File: config.mk
export PLATFORM = asap7
export DESIGN_NAME = tri_setup_flat
export DESIGN_NICKNAME = d
export VERILOG_FILES = /design/src/rtl/tri_setup_if.sv /design/src/rtl/tri_setup.sv /design/src/flat_wrapper.sv
export SDC_FILE = /design/constraint.sdc
export NUM_CORES = 2
export LEC_CHECK = 0
export BUFFER_PORTS_ARGS = -buffer_cell BUFx2_ASAP7_75t_R
export CAP_MARGIN = 20
export CORE_ASPECT_RATIO = 2
export CORE_MARGIN = 1
export CORE_UTILIZATION = 40
export CORNER = BC
export CTS_CLUSTER_DIAMETER = 40
export DETAILED_ROUTE_END_ITERATION = 10
export RECOVER_POWER = 100
export SLEW_MARGIN = 20
export SYNTH_ARGS = -nofsm -noshare
export SYNTH_HDL_FRONTEND = slang
export SYNTH_SLANG_ARGS = --single-unit
export TNS_END_PERCENT = 30
File: constraint.sdc
# times in ps, capacitances in fF
create_clock -name clk -period 1120 [get_ports clk]
set_clock_uncertainty 10 [all_clocks]
set_input_delay 112 -clock clk [delete_from_list [all_inputs] [get_ports clk]]
set_output_delay 112 -clock clk [all_outputs]
set_load 10 [all_outputs]
File: src/rtl/tri_setup_if.sv
// Assembler and rasterizer-facing bundle for the triangle setup stage.
// master drives triangles and accept; slave is the setup stage.
interface tri_setup_if;
  logic        tri_ready;
  logic [95:0] vertex_in0;
  logic [95:0] vertex_in1;
  logic [95:0] vertex_in2;
  logic [95:0] color_in0;
  logic [95:0] color_in1;
  logic [95:0] color_in2;
  logic        dequeue;
  logic        setup_valid;
  logic        setup_accept;
  logic [15:0] bbox_xmin;
  logic [15:0] bbox_xmax;
  logic [15:0] bbox_ymin;
  logic [15:0] bbox_ymax;
  logic [16:0] edge_a0;
  logic [16:0] edge_a1;
  logic [16:0] edge_a2;
  logic [16:0] edge_b0;
  logic [16:0] edge_b1;
  logic [16:0] edge_b2;
  logic [32:0] edge_c0;
  logic [32:0] edge_c1;
  logic [32:0] edge_c2;
  logic [31:0] z_out0;
  logic [31:0] z_out1;
  logic [31:0] z_out2;
  logic [95:0] color_out0;
  logic [95:0] color_out1;
  logic [95:0] color_out2;
  logic [15:0] drop_count;

  modport master (
    output tri_ready, vertex_in0, vertex_in1, vertex_in2,
    output color_in0, color_in1, color_in2, setup_accept,
    input  dequeue, setup_valid,
    input  bbox_xmin, bbox_xmax, bbox_ymin, bbox_ymax,
    input  edge_a0, edge_a1, edge_a2,
    input  edge_b0, edge_b1, edge_b2,
    input  edge_c0, edge_c1, edge_c2,
    input  z_out0, z_out1, z_out2,
    input  color_out0, color_out1, color_out2, drop_count
  );

  modport slave (
    input  tri_ready, vertex_in0, vertex_in1, vertex_in2,
    input  color_in0, color_in1, color_in2, setup_accept,
    output dequeue, setup_valid,
    output bbox_xmin, bbox_xmax, bbox_ymin, bbox_ymax,
    output edge_a0, edge_a1, edge_a2,
    output edge_b0, edge_b1, edge_b2,
    output edge_c0, edge_c1, edge_c2,
    output z_out0, z_out1, z_out2,
    output color_out0, color_out1, color_out2, drop_count
  );
endinterface

File: src/rtl/tri_setup.sv
// Triangle setup: edge equations, clipped bbox, winding fix or cull.
// Define CULL_BACKFACE_EN to drop negative-area triangles instead of flipping.
module tri_setup #(
  parameter int SCREEN_W = 640,
  parameter int SCREEN_H = 480
) (
  input logic       clk,
  input logic       rst_n,
  tri_setup_if.slave bus
);

  localparam logic signed [15:0] XMAX = 16'(SCREEN_W - 1);
  localparam logic signed [15:0] YMAX = 16'(SCREEN_H - 1);

  typedef enum logic [2:0] {
    S_REQ, S_EDGE, S_AREA, S_CLIP, S_OUT
  } state_t;

  state_t r_state;
  state_t w_next;

  logic [1:0]               r_k;
  logic signed [15:0]       r_x [3];
  logic signed [15:0]       r_y [3];
  logic [31:0]              r_z [3];
  logic [95:0]              r_col [3];
  logic signed [16:0]       r_a [3];
  logic signed [16:0]       r_b [3];
  logic signed [32:0]       r_c [3];
  logic signed [34:0]       r_area;
  logic signed [15:0]       r_xmin;
  logic signed [15:0]       r_xmax;
  logic signed [15:0]       r_ymin;
  logic signed [15:0]       r_ymax;
  logic                     r_valid;
  logic                     r_deq;
  logic [15:0]              r_drops;

  logic [1:0]               w_j;
  logic signed [31:0]       w_p1;
  logic signed [31:0]       w_p2;
  logic signed [16:0]       w_a;
  logic signed [16:0]       w_b;
  logic signed [32:0]       w_c;
  logic signed [34:0]       w_area;
  logic signed [15:0]       w_cxmin;
  logic signed [15:0]       w_cxmax;
  logic signed [15:0]       w_cymin;
  logic signed [15:0]       w_cymax;
  logic                     w_neg;
  logic                     w_drop;
  logic                     w_unused;

  function automatic logic signed [15:0] min3(
    input logic signed [15:0] a,
    input logic signed [15:0] b,
    input logic signed [15:0] c
  );
    logic signed [15:0] m;
    m = (a < b) ? a : b;
    return (c < m) ? c : m;
  endfunction

  function automatic logic signed [15:0] max3(
    input logic signed [15:0] a,
    input logic signed [15:0] b,
    input logic signed [15:0] c
  );
    logic signed [15:0] m;
    m = (a > b) ? a : b;
    return (c > m) ? c : m;
  endfunction

  assign w_unused = ^{bus.vertex_in0[79:64], bus.vertex_in0[47:32],
                      bus.vertex_in1[79:64], bus.vertex_in1[47:32],
                      bus.vertex_in2[79:64], bus.vertex_in2[47:32]};

  // Edge k against its successor vertex, area sum and clamped bbox.
  always_comb begin
    w_j    = (r_k == 2'd2) ? 2'd0 : r_k + 2'd1;
    w_a    = {r_y[r_k][15], r_y[r_k]} - {r_y[w_j][15], r_y[w_j]};
    w_b    = {r_x[w_j][15], r_x[w_j]} - {r_x[r_k][15], r_x[r_k]};
    w_p1   = r_x[r_k] * r_y[w_j];
    w_p2   = r_x[w_j] * r_y[r_k];
    w_c    = {w_p1[31], w_p1} - {w_p2[31], w_p2};
    w_area = {{2{r_c[0][32]}}, r_c[0]}
           + {{2{r_c[1][32]}}, r_c[1]}
           + {{2{r_c[2][32]}}, r_c[2]};
    w_cxmin = (r_xmin < 16'sd0) ? 16'sd0 : r_xmin;
    w_cymin = (r_ymin < 16'sd0) ? 16'sd0 : r_ymin;
    w_cxmax = (r_xmax > XMAX) ? XMAX : r_xmax;
    w_cymax = (r_ymax > YMAX) ? YMAX : r_ymax;
    w_neg   = r_area[34];
    w_drop  = (r_area == 35'sd0)
            || (w_cxmin > w_cxmax)
            || (w_cymin > w_cymax);
`ifdef CULL_BACKFACE_EN
    w_drop  = w_drop || w_neg;
`endif
  end

  // State register.
  always_ff @(posedge clk or negedge rst_n) begin
    if (!rst_n) r_state <= S_REQ;
    else        r_state <= w_next;
  end

  // Next-state selection.
  always_comb begin
    w_next = r_state;
    unique case (r_state)
      S_REQ:   if (bus.tri_ready) w_next = S_EDGE;
      S_EDGE:  if (r_k == 2'd2) w_next = S_AREA;
      S_AREA:  w_next = S_CLIP;
      S_CLIP:  w_next = w_drop ? S_REQ : S_OUT;
      S_OUT:   if (bus.setup_accept) w_next = S_REQ;
      default: w_next = S_REQ;
    endcase
  end

  // Datapath: capture, per-edge compute, bbox, clip decision, handshake.
  always_ff @(posedge clk or negedge rst_n) begin
    if (!rst_n) begin
      r_k     <= '0;
      r_area  <= '0;
      r_xmin  <= '0;
      r_xmax  <= '0;
      r_ymin  <= '0;
      r_ymax  <= '0;
      r_valid <= 1'b0;
      r_deq   <= 1'b0;
      r_drops <= '0;
      for (int i = 0; i < 3; i++) begin
        r_x[i]   <= '0;
        r_y[i]   <= '0;
        r_z[i]   <= '0;
        r_col[i] <= '0;
        r_a[i]   <= '0;
        r_b[i]   <= '0;
        r_c[i]   <= '0;
      end
    end else begin
      unique case (r_state)
        S_REQ: begin
          if (bus.tri_ready) begin
            r_x[0]   <= bus.vertex_in0[95:80];
            r_x[1]   <= bus.vertex_in1[95:80];
            r_x[2]   <= bus.vertex_in2[95:80];
            r_y[0]   <= bus.vertex_in0[63:48];
            r_y[1]   <= bus.vertex_in1[63:48];
            r_y[2]   <= bus.vertex_in2[63:48];
            r_z[0]   <= bus.vertex_in0[31:0];
            r_z[1]   <= bus.vertex_in1[31:0];
            r_z[2]   <= bus.vertex_in2[31:0];
            r_col[0] <= bus.color_in0;
            r_col[1] <= bus.color_in1;
            r_col[2] <= bus.color_in2;
            r_deq    <= 1'b0;
            r_k      <= 2'd0;
          end else begin
            r_deq    <= 1'b1;
          end
        end
        S_EDGE: begin
          r_a[r_k] <= w_a;
          r_b[r_k] <= w_b;
          r_c[r_k] <= w_c;
          r_k      <= r_k + 2'd1;
        end
        S_AREA: begin
          r_area <= w_area;
          r_xmin <= min3(r_x[0], r_x[1], r_x[2]);
          r_xmax <= max3(r_x[0], r_x[1], r_x[2]);
          r_ymin <= min3(r_y[0], r_y[1], r_y[2]);
          r_ymax <= max3(r_y[0], r_y[1], r_y[2]);
        end
        S_CLIP: begin
          r_xmin <= w_cxmin;
          r_xmax <= w_cxmax;
          r_ymin <= w_cymin;
          r_ymax <= w_cymax;
          if (w_drop) begin
            r_drops <= r_drops + 16'd1;
            r_deq   <= 1'b1;
          end else begin
            r_valid <= 1'b1;
            if (w_neg) begin
              for (int i = 0; i < 3; i++) begin
                r_a[i] <= -r_a[i];
                r_b[i] <= -r_b[i];
                r_c[i] <= -r_c[i];
              end
            end
          end
        end
        S_OUT: begin
          if (bus.setup_accept) begin
            r_valid <= 1'b0;
            r_deq   <= 1'b1;
          end
        end
        default: ;
      endcase
    end
  end

  // Drive the bundle from held registers.
  always_comb begin
    bus.dequeue     = r_deq;
    bus.setup_valid = r_valid;
    bus.bbox_xmin   = r_xmin;
    bus.bbox_xmax   = r_xmax;
    bus.bbox_ymin   = r_ymin;
    bus.bbox_ymax   = r_ymax;
    bus.edge_a0     = r_a[0];
    bus.edge_a1     = r_a[1];
    bus.edge_a2     = r_a[2];
    bus.edge_b0     = r_b[0];
    bus.edge_b1     = r_b[1];
    bus.edge_b2     = r_b[2];
    bus.edge_c0     = r_c[0];
    bus.edge_c1     = r_c[1];
    bus.edge_c2     = r_c[2];
    bus.z_out0      = r_z[0];
    bus.z_out1      = r_z[1];
    bus.z_out2      = r_z[2];
    bus.color_out0  = r_col[0];
    bus.color_out1  = r_col[1];
    bus.color_out2  = r_col[2];
    bus.drop_count  = r_drops;
  end

endmodule

File: src/flat_wrapper.sv
// flat-port wrapper written by rule: the top's interface ports become plain ports
module tri_setup_flat 
#(
  parameter int SCREEN_W = 640,
  parameter int SCREEN_H = 480
)
  (clk, rst_n, bus_tri_ready, bus_vertex_in0, bus_vertex_in1, bus_vertex_in2, bus_color_in0, bus_color_in1, bus_color_in2, bus_setup_accept, bus_dequeue, bus_setup_valid, bus_bbox_xmin, bus_bbox_xmax, bus_bbox_ymin, bus_bbox_ymax, bus_edge_a0, bus_edge_a1, bus_edge_a2, bus_edge_b0, bus_edge_b1, bus_edge_b2, bus_edge_c0, bus_edge_c1, bus_edge_c2, bus_z_out0, bus_z_out1, bus_z_out2, bus_color_out0, bus_color_out1, bus_color_out2, bus_drop_count);
  tri_setup_if bus_i ();
  input logic clk;
  input logic rst_n;
  input wire logic [$bits(bus_i.tri_ready)-1:0] bus_tri_ready;
  input wire logic [$bits(bus_i.vertex_in0)-1:0] bus_vertex_in0;
  input wire logic [$bits(bus_i.vertex_in1)-1:0] bus_vertex_in1;
  input wire logic [$bits(bus_i.vertex_in2)-1:0] bus_vertex_in2;
  input wire logic [$bits(bus_i.color_in0)-1:0] bus_color_in0;
  input wire logic [$bits(bus_i.color_in1)-1:0] bus_color_in1;
  input wire logic [$bits(bus_i.color_in2)-1:0] bus_color_in2;
  input wire logic [$bits(bus_i.setup_accept)-1:0] bus_setup_accept;
  output wire logic [$bits(bus_i.dequeue)-1:0] bus_dequeue;
  output wire logic [$bits(bus_i.setup_valid)-1:0] bus_setup_valid;
  output wire logic [$bits(bus_i.bbox_xmin)-1:0] bus_bbox_xmin;
  output wire logic [$bits(bus_i.bbox_xmax)-1:0] bus_bbox_xmax;
  output wire logic [$bits(bus_i.bbox_ymin)-1:0] bus_bbox_ymin;
  output wire logic [$bits(bus_i.bbox_ymax)-1:0] bus_bbox_ymax;
  output wire logic [$bits(bus_i.edge_a0)-1:0] bus_edge_a0;
  output wire logic [$bits(bus_i.edge_a1)-1:0] bus_edge_a1;
  output wire logic [$bits(bus_i.edge_a2)-1:0] bus_edge_a2;
  output wire logic [$bits(bus_i.edge_b0)-1:0] bus_edge_b0;
  output wire logic [$bits(bus_i.edge_b1)-1:0] bus_edge_b1;
  output wire logic [$bits(bus_i.edge_b2)-1:0] bus_edge_b2;
  output wire logic [$bits(bus_i.edge_c0)-1:0] bus_edge_c0;
  output wire logic [$bits(bus_i.edge_c1)-1:0] bus_edge_c1;
  output wire logic [$bits(bus_i.edge_c2)-1:0] bus_edge_c2;
  output wire logic [$bits(bus_i.z_out0)-1:0] bus_z_out0;
  output wire logic [$bits(bus_i.z_out1)-1:0] bus_z_out1;
  output wire logic [$bits(bus_i.z_out2)-1:0] bus_z_out2;
  output wire logic [$bits(bus_i.color_out0)-1:0] bus_color_out0;
  output wire logic [$bits(bus_i.color_out1)-1:0] bus_color_out1;
  output wire logic [$bits(bus_i.color_out2)-1:0] bus_color_out2;
  output wire logic [$bits(bus_i.drop_count)-1:0] bus_drop_count;
  assign bus_i.tri_ready = bus_tri_ready;
  assign bus_i.vertex_in0 = bus_vertex_in0;
  assign bus_i.vertex_in1 = bus_vertex_in1;
  assign bus_i.vertex_in2 = bus_vertex_in2;
  assign bus_i.color_in0 = bus_color_in0;
  assign bus_i.color_in1 = bus_color_in1;
  assign bus_i.color_in2 = bus_color_in2;
  assign bus_i.setup_accept = bus_setup_accept;
  assign bus_dequeue = bus_i.dequeue;
  assign bus_setup_valid = bus_i.setup_valid;
  assign bus_bbox_xmin = bus_i.bbox_xmin;
  assign bus_bbox_xmax = bus_i.bbox_xmax;
  assign bus_bbox_ymin = bus_i.bbox_ymin;
  assign bus_bbox_ymax = bus_i.bbox_ymax;
  assign bus_edge_a0 = bus_i.edge_a0;
  assign bus_edge_a1 = bus_i.edge_a1;
  assign bus_edge_a2 = bus_i.edge_a2;
  assign bus_edge_b0 = bus_i.edge_b0;
  assign bus_edge_b1 = bus_i.edge_b1;
  assign bus_edge_b2 = bus_i.edge_b2;
  assign bus_edge_c0 = bus_i.edge_c0;
  assign bus_edge_c1 = bus_i.edge_c1;
  assign bus_edge_c2 = bus_i.edge_c2;
  assign bus_z_out0 = bus_i.z_out0;
  assign bus_z_out1 = bus_i.z_out1;
  assign bus_z_out2 = bus_i.z_out2;
  assign bus_color_out0 = bus_i.color_out0;
  assign bus_color_out1 = bus_i.color_out1;
  assign bus_color_out2 = bus_i.color_out2;
  assign bus_drop_count = bus_i.drop_count;
  tri_setup #(.SCREEN_W(SCREEN_W), .SCREEN_H(SCREEN_H)) u_core (.clk(clk), .rst_n(rst_n), .bus(bus_i));
endmodule
=== Yosys cells after proc, flatten, opt, wreduce, memory -nomap -nowiden ===
Index checks and enable logic that the tools add are counted.

* Bits of input ports: 580
* Bits in registers: 803

* Muxes and demuxes: 59
* Equal/unequal tests: 11
* Bitwise operators: 2
* $add $sub $neg: 16
* Order comparisons: 17
* $mul: 2
* Reduce and logical (&&, ||, !) cells: 17

{| class="wikitable"
|+ Operators by type and width
! operator !! number
|-
| 16-bit 2-to-1 mux || 20
|-
| 51-bit 2-to-1 mux || 4
|-
| 51-bit one-hot mux with 2 select lines || 2
|-
| 99-bit 2-to-1 mux || 2
|-
| 99-bit one-hot mux with 2 select lines || 1
|-
| 16-bit binary-select mux with 2-bit select || 4
|-
| 16-bit one-hot mux with 2 select lines || 4
|-
| 51-bit bitwise mux || 2
|-
| 17-bit negation || 6
|-
| 99-bit bitwise mux || 1
|-
| 33-bit negation || 3
|-
| 16-bit greater-than comparator || 6
|-
| 33-bit demux with 2-bit select || 1
|-
| 16-bit < comparator || 4
|-
| 16-bit by 16-bit multiplier with 32-bit output || 2
|-
| 35-bit adder || 1
|-
| 35-bit zero test || 1
|-
| 33-bit by 33-bit adder with 34-bit output || 1
|-
| 17-bit demux with 2-bit select || 1
|-
| 16-bit by 16-bit subtractor with 17-bit output || 2
|-
| 33-bit 2-to-1 mux || 1
|-
| 32-bit by 32-bit subtractor with 33-bit output || 1
|-
| 16-bit by 1-bit < comparator with 1-bit output (second input constant) || 2
|-
| 17-bit 2-to-1 mux || 1
|-
| 27 further kinds || 51
|}

=== Longest topological paths before layout ===
* Depth in word-level cells: 10
* Depth in mapped cells: 42
* Depth with buffers taken out: 34

=== Worst setup path after synthesis ===
No wires, ideal clock.

* Path kind: register -> register
* From: register u_core.r_k[0]
* To: register u_core.r_c, in the netlist u_core.bus.edge_c2[32]
* Clock period less this slack: 1025.5 ps
* Data arrival time: 1000.5 ps
* Slack: 94.5 ps
* Setup time: 15.0 ps
* Stages on the path, launching flop included: 41
* Path through: DFFASRHQNx1 -> BUFx2 -> BUFx2 -> BUFx2 -> BUFx2 -> BUFx2 -> BUFx2 -> BUFx2 -> NAND2x1 -> OA211x2 -> AO21x1 -> BUFx2 -> NAND2x1 -> FAx1 -> OR3x1 -> AO21x1 -> OA211x2 -> BUFx2 -> [... 5 more ...] -> FAx1 -> INVx1 -> FAx1 -> INVx1 -> FAx1 -> INVx1 -> FAx1 -> MAJx2 -> MAJx2 -> MAJx2 -> AND3x1 -> AO21x1 -> AO21x1 -> MAJx2 -> OR4x1 -> AND2x2 -> XNOR2x2 -> AO221x1

* Cells in the longest elaborated chain, start to end: 10
* Elaborated cells on any way between the ends: 27
* Those cells by class: add/sub: 2; mul: 2; order compare: 2; eq/ne: 1; mux: 17; bitwise: 2; reduce/logical: 1

{| class="wikitable"
|+ Ends and longest elaborated chain
! element !! RTL line !! text
|-
| from (decl) || tri_setup.sv:22 || <nowiki>logic [1:0] r_k;</nowiki>
|-
| from (signal assigned) || tri_setup.sv:168 || <nowiki>r_k <= r_k + 2'd1;</nowiki>
|-
| 2-bit by 1-bit adder with 2-bit output / 2-bit equality test (equally long branches) || tri_setup.sv:80 || <nowiki>w_j = (r_k == 2'd2) ? 2'd0 : r_k + 2'd1;</nowiki>
|-
| 2-bit 2-to-1 mux || tri_setup.sv:80 ||
|-
| 2-bit inverter with 3-bit output (not written as such) || tri_setup.sv:83, tri_setup.sv:84 ||
|-
| 16-bit binary-select mux with 2-bit select (on tied branches) || tri_setup.sv:83, tri_setup.sv:84 ||
|-
| 16-bit 2-to-1 mux (on tied branches) (2 in a row) || tri_setup.sv:83, tri_setup.sv:84 ||
|-
| 16-bit by 16-bit multiplier with 32-bit output (on tied branches) || tri_setup.sv:83, tri_setup.sv:84 ||
|-
| 32-bit by 32-bit subtractor with 33-bit output || tri_setup.sv:85 || <nowiki>w_c = {w_p1[31], w_p1} - {w_p2[31], w_p2};</nowiki>
|-
| 99-bit bitwise mux * || tri_setup.sv:167 || <nowiki>r_c[r_k] <= w_c;</nowiki>
|-
| 99-bit one-hot mux with 2 select lines * || tri_setup.sv:143 || <nowiki>unique case (r_state)</nowiki>
|-
| to (signal, indexed assignment) || tri_setup.sv:167 ||
|-
| to (signal, indexed assignment) || tri_setup.sv:191 || <nowiki>r_c[i] <= -r_c[i];</nowiki>
|-
| to (decl) || tri_setup.sv:29 || <nowiki>logic signed [32:0] r_c [3];</nowiki>
|}

Mark *: on every way between the ends. The rest lies on a longest branch, timed or not. The select of a mux whose other input is x is not followed.
A chain may end at the register's enable or synchronous reset.

=== Worst setup path after layout ===
Same ends and word-level chain as after synthesis.

==> impl_metrics.py <==
metrics = {
    "run_status": {
        "status": "finished with violations",
        "violations": "max-capacitance violations, max-slew violations",
    },
    "timing": {
        "period_needed_ps": 1040,
        "rsz0062_at_grt": "no",
        "max_freq_mhz": 961.9,
        "hold_viol_final": 0,
        "setup_viol": 0,
        "final_max_slew_viol_count": 832,
        "final.setup.tns_ps": 0,
        "period_share": 0.9282,
        "slew_headroom": -0.4841,
        "worst_pin_slew_ps": 474.9,
    },
    "route": {
        "drc_errors": 0,
        "firstDrtPassIters": 5,
        "drtAntennaViolNets": 0,
        "avgRoutedWirePerCell_um": 3.076,
        "viasPerCell": 7.573,
        "drt_iter0_drc": 2148,
        "vias": 81570,
        "wl_mm": 33.13,
    },
    "critical_path": {
        "worstPathRequired_ps": 1175,
        "regToRegEndpoint": "u_core.bus.edge_c2[32]",
        "critPathKind": "register to register",
        "reg2reg_depth": 32,
        "critPathMostFrequentCell": "FAx1",
        "end_kind": "register",
        "cp-start-kind": "register",
        "rrSetupSlack_ps": 80,
        "critPathSlowestCell": "FAx1",
        "critPathMaxStageDelay_ps": 80,
        "arrival_ps": 1094,
        "r2r-start": "u_core.r_k[0]",
        "cp_max_fo": 46,
    },
    "logic_synthesis": {
        "synth_cell_types": 53,
        "yosys_warnings": 1,
        "synthCells": 8523,
        "avgSynthCellArea_um2": 0.1227,
        "synthArstFlopShare": 1.000,
        "netlist_area_um2": 1046,
        "yosysSeqAreaShare": 0.2910,
        "ys_ff_latch": 803,
        "ys.flop_type": "DFFASRHQNx1",
    },
    "final_layout": {
        "layout-drive-gt1-share": 0.3087,
        "num_antenna_cells": 0,
        "fill_cells": 13520,
        "layout.nets": 11200,
        "final_common_cell": "INVx1",
        "most-common-layout-cells": "INVx1 (1805), BUFx2 (1192), AO21x1 (906)",
        "syn2layout_area_growth_pct": 12.47,
    },
    "worst_hold_path": {
        "worst_hold_path.endpoint": "u_core.bus.color_out1[89]",
        "hp-class": "input pin to register",
        "hold_start": "bus_color_in1[89]",
        "min_path_cells": 2,
    },
    "cts": {
        "clk_latency_ps": 87,
        "ctsHoldBuffers": 0,
        "cts_setup_buffers": 0,
        "clk_pin_slew_ps": 22,
        "clock-sinks": 803,
        "ctsRootBufferMaster": "BUFx16f",
        "ctsHtreeMaxLevel": 2,
        "ctsLongestPathBuffers": 3,
        "cts_resized": 0,
        "cts_made_buffers": 41,
        "cts_tree": "built",
    },
    "global_routing": {
        "grt_pass1_wl_mm": 47.15,
        "grt_max_degree": 138,
        "grt_pass1_vias": 75360,
        "track_usage": 0.1361,
        "grt-ovfl-total": 0,
    },
    "placement": {
        "place_congestion": 0.6403,
        "dp_hpwl_mm": 27.18,
        "place.port_buffers": 1150,
    },
    "floorplanning": {
        "dieArea_um2": 2836,
        "fp.dieH_um": 74.31,
        "fp.dieW_um": 38.16,
        "core_um2": 2604,
        "start_util": 0.4016,
        "row_count": 267,
        "ios": 1247,
    },
    "job": {
        "max_cap_viol_count": 6,
    },
}
worst max-delay path by stage:
stage / from / endpoint
floorplan: u_core.r_k[0] / u_core.bus.edge_c2[32]
global placement: u_core.r_k[0] / u_core.bus.edge_c2[32]
detailed placement: u_core.r_k[0] / u_core.bus.edge_c2[32]
CTS: u_core.r_k[0] / u_core.bus.edge_c2[32]
global route: u_core.r_k[0] / u_core.bus.edge_c2[32]
finish: u_core.r_k[0] / u_core.bus.edge_c2[32]
routing by layer:
| metal | vias up | share of wire | routed length, um | global-route usage |
|---|---|---|---|---|
| M1 | 28290 | - | - | - |
| M5 | 10 | 0.082 | 2726 | 0.06937 |
| M6 | 6 | 0.000060 | 2 | 0 |
| M4 | 1048 | 0.11 | 3698 | 0.04561 |
| M2 | 46460 | 0.27 | 8994 | 0.2376 |
| M7 | - | 0.00072 | 24 | 0.0007906 |
| M3 | 5762 | 0.53 | 17680 | 0.3076 |
area by class of cell:
type	instances	area, um2	area share
flip-flops and latches	803	304.4	0.2588
inverters	1805	78.95	0.06712
multi-input cells	5342	619.9	0.5269
well taps	668	19.48	0.01656
tie cells	803	35.12	0.02986
repair buffers	1275	95.05	0.08080
clock buffers	53	19.38	0.01647
clock inverters	23	4.097	0.003483
worst max-delay path: cells and delay by family (launching register included):
kind	cells	cell delay, ps
compound gates	5	154
simple gates	6	107
buf+inv	10	230
fa+ha+maj	9	350
xor+xnor	2	71
flops	1	57
cell families after synthesis:
kind of cell | synth area share
AND/OR/NAND/NOR | 0.1951
buffers and inverters | 0.1162
flip-flops | 0.2910
AO/OA/AOI/OAI | 0.1990
XOR/XNOR | 0.07369
adder cells (fa/ha/maj) | 0.1249
other | 0.00004182
metrics by stage:
| step | hold slack, ps | worst slack [ps] | cells | area, um2 | util |
|---|---|---|---|---|---|
| global placement | 28.47 | 106.7 | 10690 | 1154 | 0.4430 |
| finish | 25.60 | 80.37 | 10770 | 1176 | 0.4517 |
| floorplan | 26.13 | 94.50 | 9325 | 1081 | - |
| detailed placement | 28.94 | 106.1 | 10690 | 1154 | 0.4430 |
| global route | 17.15 | 54.77 | 10770 | 1176 | 0.4517 |
| CTS | 2.007 | 106.4 | 10770 | 1177 | 0.4520 |
Yosys cell counts, types with 7 or more instances:
cell type,count,area [um2]
AND5x1,18,2.100
NOR2x1,599,52.40
BUFx3,20,1.750
AND3x1,270,23.62
AO211x2,11,2.566
AO32x1,88,10.26
OAI22x1,17,2.479
AO22x1,33,4.330
OA21x2,232,23.68
AND4x1,80,8.165
OR4x1,49,5.001
XNOR2x2,343,55.01
OA211x2,203,23.68
AO222x2,122,21.35
AOI221x1,7,1.429
OA22x2,20,2.916
MAJx2,148,19.42
OA31x2,11,2.406
AOI21x1,84,9.798
XOR2x2,131,21.01
AO21x1,906,79.26
INVx1,1803,78.86
NAND2x1,576,50.39
OR2x2,105,9.185
AOI22x1,15,2.187
NAND3x1,17,2.726
NOR3x1,17,2.726
AOI211x1,15,2.624
OA222x2,20,3.499
OR3x1,118,10.32
DFFASRHQNx1,803,304.4
AND2x2,398,34.82
AO221x1,43,6.269
FAx1,545,111.2
BUFx2,543,39.58
OAI21x1,66,7.698
flip-flops by register name (all words and copies together) (netlist names), 32 cells and up:
name	cells
u_core.bus.color_out0	96
u_core.bus.color_out1	96
u_core.bus.color_out2	96
u_core.r_x	48
u_core.r_y	48
u_core.r_area	35
u_core.bus.edge_c0	33
u_core.bus.edge_c1	33
u_core.bus.edge_c2	33
u_core.bus.z_out0	32
u_core.bus.z_out1	32
u_core.bus.z_out2	32
Power is left out: the tool's default activity adds up to more than one toggle a clock period on the data nets, which glitch-free logic cannot reach.
